`config.mk`:
```
export PLATFORM = asap7
export DESIGN_NAME = iir_tdf2_mc
export DESIGN_NICKNAME = d
export VERILOG_FILES = /design/src/rtl/iir_tdf2_mc.sv
export SDC_FILE = /design/constraint.sdc
export NUM_CORES = 2
export LEC_CHECK = 0
export BUFFER_PORTS_ARGS = -buffer_cell BUFx2_ASAP7_75t_R
export CAP_MARGIN = 25
export CORE_MARGIN = 2.5
export CORE_UTILIZATION = 35
export CORNER = BC
export DETAILED_ROUTE_END_ITERATION = 8
export HOLD_SLACK_MARGIN = 3.0
export PLACE_DENSITY = 0.53
export RECOVER_POWER = 50
export SLEW_MARGIN = 15
export SYNTH_ARGS = -nofsm -noshare
export SYNTH_HDL_FRONTEND = slang
export SYNTH_SLANG_ARGS = --single-unit
```
`constraint.sdc`:
```
# times in ps, capacitances in fF
create_clock -name clk -period 1790 [get_ports clk]
set_input_delay 179 -clock clk [delete_from_list [all_inputs] [get_ports clk]]
set_output_delay 179 -clock clk [all_outputs]
set_load 2 [all_outputs]
```
`src/rtl/iir_tdf2_mc.sv`:
```
// Multichannel transposed direct-form-II IIR filter; one tap per cycle on a shared multiplier pair.
// Optional macro IIR_TDF2_SAT_EN selects saturating arithmetic; without it every operation wraps.
module iir_tdf2_mc #(
    parameter int  DW    = 16,
    parameter int  ORDER = 2,
    parameter int  NCH   = 1,
    localparam int CHW   = (NCH > 1) ? $clog2(NCH) : 1
) (
    input  logic           clk,
    input  logic           reset,
    input  logic           coef_we,
    input  logic [DW-1:0]  coef_a,
    input  logic [DW-1:0]  coef_b,
    output logic           coef_ready,
    input  logic           in_valid,
    output logic           in_ready,
    input  logic [CHW-1:0] in_ch,
    input  logic [DW-1:0]  in_data,
    output logic           out_valid,
    output logic [CHW-1:0] out_ch,
    output logic [DW-1:0]  out_data,
    output logic           busy
);
    localparam int AW = 2 * DW;
    localparam int KW = $clog2(ORDER + 1);
    localparam logic [KW-1:0] K_LAST = KW'(ORDER);
    localparam logic signed [AW-1:0] HALF = {{(AW-DW){1'b0}}, 1'b1, {(DW-1){1'b0}}};
`ifdef IIR_TDF2_SAT_EN
    localparam logic signed [AW-1:0] SMAX = {1'b0, {(AW-1){1'b1}}};
    localparam logic signed [AW-1:0] SMIN = {1'b1, {(AW-1){1'b0}}};
    localparam logic signed [DW-1:0] DMAX = {1'b0, {(DW-1){1'b1}}};
    localparam logic signed [DW-1:0] DMIN = {1'b1, {(DW-1){1'b0}}};
`endif

    function automatic logic signed [AW-1:0] f_lmult(input logic signed [DW-1:0] p,
                                                      input logic signed [DW-1:0] q);
        logic signed [AW-1:0] prod;
        prod = AW'(p) * AW'(q);
`ifdef IIR_TDF2_SAT_EN
        // Only min*min overflows the doubling; it shows up as differing top two bits.
        if (prod[AW-1] != prod[AW-2]) f_lmult = prod[AW-1] ? SMIN : SMAX;
        else                          f_lmult = prod << 1;
`else
        f_lmult = prod << 1;
`endif
    endfunction

    function automatic logic signed [AW-1:0] f_ladd(input logic signed [AW-1:0] p,
                                                     input logic signed [AW-1:0] q);
`ifdef IIR_TDF2_SAT_EN
        logic signed [AW:0] sum;
        sum = {p[AW-1], p} + {q[AW-1], q};
        if (sum[AW] != sum[AW-1]) f_ladd = sum[AW] ? SMIN : SMAX;
        else                      f_ladd = sum[AW-1:0];
`else
        f_ladd = p + q;
`endif
    endfunction

    function automatic logic signed [DW-1:0] f_round(input logic signed [AW-1:0] v);
        f_round = DW'(f_ladd(v, HALF) >>> DW);
    endfunction

    function automatic logic signed [DW-1:0] f_neg(input logic signed [DW-1:0] y);
`ifdef IIR_TDF2_SAT_EN
        f_neg = (y == DMIN) ? DMAX : -y;
`else
        f_neg = -y;
`endif
    endfunction

    typedef enum logic [1:0] {S_IDLE, S_OUT, S_UPD} state_t;

    state_t               r_state, w_state_next;
    logic signed [DW-1:0] r_b [0:ORDER];
    logic signed [DW-1:0] r_a [1:ORDER];
    logic signed [DW-1:0] r_x, r_yn;
    logic [CHW-1:0]       r_ch;
    logic [KW-1:0]        r_k;
    logic                 r_out_valid;
    logic [CHW-1:0]       r_out_ch;
    logic [DW-1:0]        r_out_data;

    logic                 w_idle, w_coef_fire, w_accept, w_ch_ok, w_upd;
    logic [KW-1:0]        w_k_rd;
    int                   w_rd_idx, w_wr_idx;
    logic signed [DW-1:0] w_b, w_a, w_y;
    logic signed [AW-1:0] w_s_rd, w_mb, w_ma, w_s_new;
    logic signed [AW-1:0] w_s_all [0:NCH*ORDER-1];

    assign w_idle      = (r_state == S_IDLE);
    assign w_coef_fire = w_idle && coef_we;
    assign w_accept    = in_valid && w_idle && !coef_we;
    assign w_ch_ok     = (int'(in_ch) < NCH);
    assign w_upd       = (r_state == S_UPD);

    assign coef_ready = w_idle;
    assign in_ready   = w_idle && !coef_we;
    assign busy       = !w_idle;
    assign out_valid  = r_out_valid;
    assign out_ch     = r_out_ch;
    assign out_data   = r_out_data;

    always_ff @(posedge clk or posedge reset) begin
        if (reset) begin
            for (int k = 0; k <= ORDER; k++) r_b[k] <= '0;
            for (int k = 1; k <= ORDER; k++) r_a[k] <= '0;
        end else if (w_coef_fire) begin
            for (int k = 0; k < ORDER; k++) r_b[k] <= r_b[k+1];
            for (int k = 1; k < ORDER; k++) r_a[k] <= r_a[k+1];
            r_b[ORDER] <= coef_b;
            r_a[ORDER] <= coef_a;
        end
    end

    // State words, flattened as index ch*ORDER + k; a reload wipes every channel.
    for (genvar gi = 0; gi < NCH*ORDER; gi++) begin : g_state
        logic signed [AW-1:0] r_word;
        always_ff @(posedge clk or posedge reset) begin
            if (reset)                           r_word <= '0;
            else if (w_coef_fire)                r_word <= '0;
            else if (w_upd && w_wr_idx == gi)    r_word <= w_s_new;
        end
        assign w_s_all[gi] = r_word;
    end

    // OUT evaluates tap 0; UPD evaluates tap k, where tap ORDER has no incoming state.
    always_comb begin
        w_k_rd   = (r_state == S_OUT) ? '0 : r_k;
        w_rd_idx = int'(r_ch) * ORDER + int'(w_k_rd);
        w_wr_idx = int'(r_ch) * ORDER + int'(r_k) - 1;
        w_b = '0;
        for (int k = 0; k <= ORDER; k++) if (k == int'(w_k_rd)) w_b = r_b[k];
        w_a = '0;
        for (int k = 1; k <= ORDER; k++) if (k == int'(r_k)) w_a = r_a[k];
        w_s_rd = '0;
        if (int'(w_k_rd) < ORDER)
            for (int i = 0; i < NCH*ORDER; i++) if (i == w_rd_idx) w_s_rd = w_s_all[i];
        w_mb    = f_lmult(w_b, r_x);
        w_ma    = f_lmult(r_yn, w_a);
        w_y     = f_round(f_ladd(w_mb, w_s_rd));
        w_s_new = f_ladd(f_ladd(w_mb, w_ma), w_s_rd);
    end

    always_ff @(posedge clk or posedge reset) begin
        if (reset) r_state <= S_IDLE;
        else       r_state <= w_state_next;
    end

    always_comb begin
        w_state_next = r_state;
        case (r_state)
            S_IDLE:  if (w_accept && w_ch_ok) w_state_next = S_OUT;
            S_OUT:   w_state_next = S_UPD;
            S_UPD:   if (r_k == K_LAST) w_state_next = S_IDLE;
            default: w_state_next = S_IDLE;
        endcase
    end

    always_ff @(posedge clk or posedge reset) begin
        if (reset) begin
            r_x         <= '0;
            r_ch        <= '0;
            r_yn        <= '0;
            r_k         <= KW'(1);
            r_out_valid <= 1'b0;
            r_out_ch    <= '0;
            r_out_data  <= '0;
        end else begin
            r_out_valid <= 1'b0;
            case (r_state)
                S_IDLE: begin
                    if (w_accept && w_ch_ok) begin
                        r_x  <= in_data;
                        r_ch <= in_ch;
                    end
                end
                S_OUT: begin
                    r_out_data  <= w_y;
                    r_out_ch    <= r_ch;
                    r_out_valid <= 1'b1;
                    r_yn        <= f_neg(w_y);
                    r_k         <= KW'(1);
                end
                S_UPD: begin
                    r_k <= (r_k == K_LAST) ? KW'(1) : r_k + KW'(1);
                end
                default: ;
            endcase
        end
    end
endmodule

```
# ---- Word level (Yosys, flattened, before mapping)
# Index checks and enable logic that the tools add are counted.
dict set report totals {
  regBits 199
  elab_cells 76
  out_inout_bits 21
  inputBits 53
}
dict set report op_classes {
  mux 19
  mul 2
  reduce_logical 18
  eq_ne 11
  add_sub_neg 9
  n_lt_le_gt_ge 2
}
# cell n
set op_table {}
lappend op_table {{2-to-1 mux 32 bit} 7}
lappend op_table {{adder 32 bit} 3}
lappend op_table {{2-to-1 mux 16 bit} 5}
lappend op_table {{zero test 32 bit} 2}
lappend op_table {{multiplier 16 x 16 -> 31 bit} 2}
lappend op_table {{adder 32 x 17 -> 32 bit (second input constant)} 1}
lappend op_table {{== test 32 x 2 -> 1 bit (second input constant)} 1}
lappend op_table {{negator 16 bit} 1}
lappend op_table {{== test 2 bit (first input constant)} 4}
lappend op_table {{2-to-1 mux 2 bit} 4}
lappend op_table {{logical AND 1 bit} 7}
lappend op_table {{adder 2 x 2 -> 3 bit} 2}
lappend op_table {{one-hot mux 2 bit (3 select lines)} 1}
lappend op_table {{nonzero test 2 bit} 3}
lappend op_table {{== test 2 bit (second input constant)} 2}
lappend op_table {{zero test 2 bit} 2}
lappend op_table {{!= test 2 x 1 -> 1 bit (second input constant)} 2}
lappend op_table {{one-hot mux 2 bit (2 select lines)} 1}
lappend op_table {{AND reduction 2 bit} 2}
lappend op_table {{subtractor 3 x 1 -> 4 bit (second input constant)} 1}
lappend op_table {{== test 1 x 3 -> 1 bit (first input constant)} 1}
lappend op_table {{adder 2 x 1 -> 2 bit (second input constant)} 1}
lappend op_table {{== test 2 x 1 -> 1 bit (second input constant)} 1}
lappend op_table {{zero test 1 bit} 2}
lappend op_table {{3 further kinds} 3}

# ---- Logic depth before layout (Yosys ltp)
dict set report logic_depth {
  depth_word 11
  mapped_depth 52
  mapped_depth_nobuf 48
}

# ---- Worst setup path before layout
# No wires, ideal clock.
dict set report synth_timing {
  path_type {register -> register}
  from {reg r_state[0]}
  to {reg g_state[0].r_word[30]}
  path_stages_with_launch 52
  required_ps 1774.7
  arrival_ps 1175.1
  n_path_buf 5
  setup_ps 15.3
  period_less_slack_ps 1190.3
  setup_slack_ps 599.7
  path_cell_list {DFFASRHQNx1 INVx2 BUFx6f NAND2x2 INVx3 BUFx2 OR3x1 OA21x2 OA222x2 BUFx2 BUFx2 NOR2x1 FAx1 INVx1 FAx1 XOR2x2 XOR2x2 FAx1 (+16 left out) MAJx2 OAI21x1 OA211x2 AO21x1 MAJx2 MAJx2 AOI21x1 OA22x2 MAJx2 MAJx2 MAJx2 MAJx2 AOI22x1 AOI21x1 MAJx2 MAJx2 XOR2x2 OAI21x1}
}
dict set report synth_via {
  elab_chain_cells 11
  elab_cells_between_ends 25
  classes_between {3 x add/sub; 1 x mul; 1 x order compare; 5 x eq/ne; 9 x mux; 6 x reduce/logical}
}
# element line
set synth_lines {}
lappend synth_lines {{start, declared} 74} ;# state_t r_state, w_state_next;
lappend synth_lines {{start signal, assigned} 147} ;# else r_state <= w_state_next;
lappend synth_lines {{== test 2 x 1 -> 1 bit} 129} ;# w_k_rd = (r_state == S_OUT) ? '0 : r_k;
lappend synth_lines {{2-to-1 mux 2 bit} 129}
lappend synth_lines {{zero test 2 bit} 133} ;# for (int k = 0; k <= ORDER; k++) if (k == int'(w_k_rd)) w_b = r_b[k];
lappend synth_lines {{2-to-1 mux 16 bit (3 in a row)} 133}
lappend synth_lines {{multiplier 16 x 16 -> 31 bit} 38} ;# prod = AW'(p) * AW'(q);
lappend synth_lines {{adder 32 bit (2 in a row)} 56} ;# f_ladd = p + q;
lappend synth_lines {{2-to-1 mux 32 bit} 122} ;# else if (w_upd && w_wr_idx == gi) r_word <= w_s_new;
lappend synth_lines {{2-to-1 mux 32 bit} 121} ;# else if (w_coef_fire) r_word <= '0;
lappend synth_lines {{end signal, assigned} 122}
lappend synth_lines {{end, declared} 118} ;# logic signed [AW-1:0] r_word;
# Several ways; a longest one is shown, not always the timed one. The select of a mux whose other input is x is not followed.
# A chain may end at the register's enable or synchronous reset.

# ---- Worst setup path after layout
dict set report layout_timing {
  from {reg r_k[1]}
  to {reg g_state[0].r_word[30]}
}
dict set report layout_via {
  elab_chain_cells 10
  elab_cells_between_ends 29
  classes_between {5 x add/sub; 2 x mul; 1 x order compare; 5 x eq/ne; 11 x mux; 5 x reduce/logical}
}
# element line
set layout_lines {}
lappend layout_lines {{start, declared} 79} ;# logic [KW-1:0] r_k;
lappend layout_lines {{start signal, assigned} 186} ;# r_k <= (r_k == K_LAST) ? KW'(1) : r_k + KW'(1);
lappend layout_lines {{2-to-1 mux 2 bit} 129}
lappend layout_lines {{zero test 2 bit} 133}
lappend layout_lines {{2-to-1 mux 16 bit (3 in a row)} 133}
lappend layout_lines {{multiplier 16 x 16 -> 31 bit} 38}
lappend layout_lines {{adder 32 bit (2 in a row)} 56}
lappend layout_lines {{2-to-1 mux 32 bit} 122}
lappend layout_lines {{2-to-1 mux 32 bit} 121}
# Several ways; a longest one is shown, not always the timed one. The select of a mux whose other input is x is not followed.

==> results list <==
* Clock tree root buffer cell: BUFx8_ASAP7_75t_R
- After detailed routing, the number of vias per cell comes to a little over 7.
- The detailed router finished its first iteration with ~930 violations.
* Die Span Y: 42.3 um
- Most common library cells after synthesis: 868 x INVx1_ASAP7_75t_R, 503 x FAx1_ASAP7_75t_R, 480 x NOR2x1_ASAP7_75t_R, 229 x XNOR2x2_ASAP7_75t_R, 215 x BUFx2_ASAP7_75t_R
- Minimum setup slack in the final design: 341 ps
- Endpoints failing setup: 0
- Count of port buffers added during placement: 73
- In the global route stage, M2 resource usage came out at roughly 18%.
* Beginning of the worst register-to-register path: r_k[1]$_DFFE_PP0P_
- Hold Crit Class: reg2reg
* # diodes: 0
- The run finished, with violations left.
* Total number of vias: 32363
- After synthesis the cells add up to between 400 and 500 sq um.
* Required time of the critical path: about 1800 ps
- Area growth from synthesis to layout: 3.67%
* F_max: 690 MHz
* CTS Hold Bufs: 0
- The final reports fail on capacitance limit, slew limit.
- After layout, the worst path uses around four fifths of the clock period.
- Most Frequent Cell on Critical Path: MAJx2_ASAP7_75t_R
- Share of final-layout standard cells stronger than drive strength 1: between 20 and 30%
- The number of gates resized after CTS was 0.
- The number of clock buffers added by TritonCTS is 17.
- Nets: around 4700
* Hold path startpoint: r_a[27]$_DFFE_PP0P_
- Count of TritonRoute iterations in the first routing pass: 4
- Highest net fanout along the worst path: 26
- DRT antenna net count: 0
- Number of sinks on the clock net: 196
- The cell count after synthesis came out at 4091.
- In this run the mean area of a mapped cell was approximately 0.12 sq um.
- In the post-synthesis netlist, the cell with the most instances is INVx1_ASAP7_75t_R.
- Post CTS Setup Buffer Count: 0
- Distinct cell type count after synthesis: 54
- Share of the yosys chip area belonging to registers: 15.2%
- CP Class: reg2reg
- Library cell occupying the most area in the post-synthesis netlist: FAx1_ASAP7_75t_R
* Endpoints failing hold: 0
- Ranked by total cell area, the synthesized netlist is headed by FAx1_ASAP7_75t_R 21%, DFFASRHQNx1_ASAP7_75t_R 15%, NOR2x1_ASAP7_75t_R 8.6%, INVx1_ASAP7_75t_R 7.8%, XNOR2x2_ASAP7_75t_R 7.5%.
- In the global route stage, overall resource usage came out at under 10%.
- Arrival time of the worst setup path: between 1000 and 1500 ps
* Global-route congestion overflow total: 0
- The clock reaches the later pin of the worst-skew pair after roughly 71 ps.
- Element type at the critical path start: register
* #FFs+latches synth: approximately 200
- For this run, design rule violations remaining after detail routing come to 0.
* Die area: approximately 1800 sq um
- Worst setup skew after layout: roughly 12 ps
- The clock tree synthesis step divided the H-tree into 4 levels.
- Share of synthesized flip-flops with an asynchronous set or reset: 100%
- Number of inserted filler cells in the final layout: between 6000 and 7000
- After synthesis, the largest area contributor takes up 21.0% of total cell area.
- Floorplan Core Area: about 1400 sq um
* Largest net degree at the start of global routing: 117
- Final-report max-slew violation count: about 230
* Maxcap violations: 2
- M4 routed wirelength: between 800 and 900 um
- Adding up every negative setup slack in the final design gives 0 ps.
- Buffers from clock root to sink, at most: 2
* Shortest period the worst path allows: 1449 ps
- The worst setup path is captured at a register.
* Worst setup path start: r_k[1]$_DFFE_PP0P_
- The detailed router put a total of between 4000 and 5000 um of wire on M2.
- Most used DFF post-synth: DFFASRHQNx1_ASAP7_75t_R
- Measured against its own limit, the worst slew margin works out to -25.7%.
- For the pin with the worst max-slew slack, the measured transition is 402 ps.
* Slowest cell on crit path: FAx1_ASAP7_75t_R
- Initial core utilization: 35.4%
* Length of routed M3 wiring: roughly 5600 um
- Total wire length after detailed routing: 11100 um
- In the global route stage, M3 resource usage came out at approximately 15%.
- Clock tree from TritonCTS: built
- After global routing, the most crowded layer is M2.
- From left edge to right edge, the die measures about 42 um.
- Setup repair after global routing left no endpoint under its margin.
- After detailed routing, the average wire length per cell comes to around 2.4 um.
- Pin placement for this block handled between 70 and 80 I/O pins.
* Yosys warning count: 1
* Setup slack at placement: 357 ps
- Clock transition at path regs: between 10 and 15 ps
- Site Rows: 137
- Global-route wire length before repair: about 17000 um
- Final RePlAce weighted congestion: approximately 0.58
* M4 routing resource usage after global routing: ~1.9%
- Biggest cell delay along the critical path: about 130 ps
- The number of global-route vias before repair came to 30371.
- The HPWL after detailed placement is 8820 um.
## flip-flops by register name, indices dropped and copies added, names as in the netlist
signal / cells
g_state.r_word: 62
out_ch: 1
out_data: 16
out_valid: 1
r_a: 32
r_b: 48
r_ch: 1
r_k: 2
r_state: 2
r_x: 16
r_yn: 15
## through the flow
step / instance area (sq um) / utilization [%] / hold WS [ps] / cells
floorplan: 496 / - / 37.5 / 4286
global placement: 497 / 36.0 / 38.7 / 4497
detailed placement: 497 / 36.1 / 39.1 / 4499
CTS: 506 / 36.7 / 39.3 / 4531
global route: 506 / 36.7 / 40.1 / 4533
finish: 506 / 36.7 / 39.0 / 4533
## critical path: cells and delay by family (launching register included)
kind	cells	cell delay, ps
AO/OA/AOI/OAI	15	323
XOR/XNOR	2	55
buffers and inverters	3	161
flip-flops	1	97
AND/OR/NAND/NOR	3	142
adder cells (fa/ha/maj)	17	627
## kinds of logic after synthesis
group	after synthesis	share of synthesized area (%)
and+or+nand+nor	1213	22.2
AOI/OAI and AO/OA	599	14.8
adders and majority gates	595	23.5
DFF	196	15.2
other	1	0.00897
xor gates and xnor gates	393	12.9
buffers and inverters	1094	11.2
## path summary, 6_finish.rpt
path / endpoint / slack [ps] / cells past startpoint
min reg2reg: r_a[27]$_DFFE_PP0P_ / 39 / 1
min in group asynchronous: r_b[2]$_DFFE_PP0P_ / 189 / 2
max in group asynchronous: g_state[1].r_word[26]$_DFFE_PP0P_ / 1258 / 4
max: g_state[0].r_word[30]$_DFFE_PP0P_ / 341 / 40
min: r_a[27]$_DFFE_PP0P_ / 39 / 1
max reg2reg: g_state[0].r_word[30]$_DFFE_PP0P_ / 341 / 40
## routing by layer
metal / up-vias / share of wire, %
M1: 11475 / -
M6: 2 / 0
M5: 2 / 1.4
M7: - / 0.018
M2: 19385 / 41
M3: 1374 / 50
M4: 125 / 7.7
## layout make-up
type                       instances  area, sq um  area share [%]
clock inverter                    13         2.77           0.548
multi-input combinational       2800          359            70.9
timing repair buffer              94         7.49            1.48
clock buffer                      19         5.61            1.11
tie                              196         8.57            1.70
sequential                       196         74.3            14.7
tap                              343         10.0            1.98
inverter                         872         38.2            7.55
## cell usage in the layout (no fill, tap or decap), types with 9 or more instances in the layout
master and instances:
OA222x2_ASAP7_75t_R 12, OA22x2_ASAP7_75t_R 24, AOI221x1_ASAP7_75t_R 9, OR2x2_ASAP7_75t_R 152, INVx1_ASAP7_75t_R 870, AOI21x1_ASAP7_75t_R 64, NAND2x1_ASAP7_75t_R 164, AO22x1_ASAP7_75t_R 10
BUFx2_ASAP7_75t_R 81, XNOR2x2_ASAP7_75t_R 229, MAJx2_ASAP7_75t_R 92, TIEHIx1_ASAP7_75t_R 196, BUFx16f_ASAP7_75t_R 17, OAI21x1_ASAP7_75t_R 40, AO211x2_ASAP7_75t_R 11, OAI22x1_ASAP7_75t_R 31
XOR2x2_ASAP7_75t_R 158, AO21x1_ASAP7_75t_R 108, AND3x1_ASAP7_75t_R 46, FAx1_ASAP7_75t_R 503, OR3x1_ASAP7_75t_R 106, AO221x1_ASAP7_75t_R 19, OA31x2_ASAP7_75t_R 10, OR4x1_ASAP7_75t_R 31
OA21x2_ASAP7_75t_R 138, AND2x2_ASAP7_75t_R 185, NOR2x1_ASAP7_75t_R 480, AO32x1_ASAP7_75t_R 13, BUFx3_ASAP7_75t_R 11, DFFASRHQNx1_ASAP7_75t_R 196, OA211x2_ASAP7_75t_R 80, AND4x1_ASAP7_75t_R 19
Power is not shown: default switching activity piles up to over one toggle a cycle in this logic, so the estimate is an artifact.
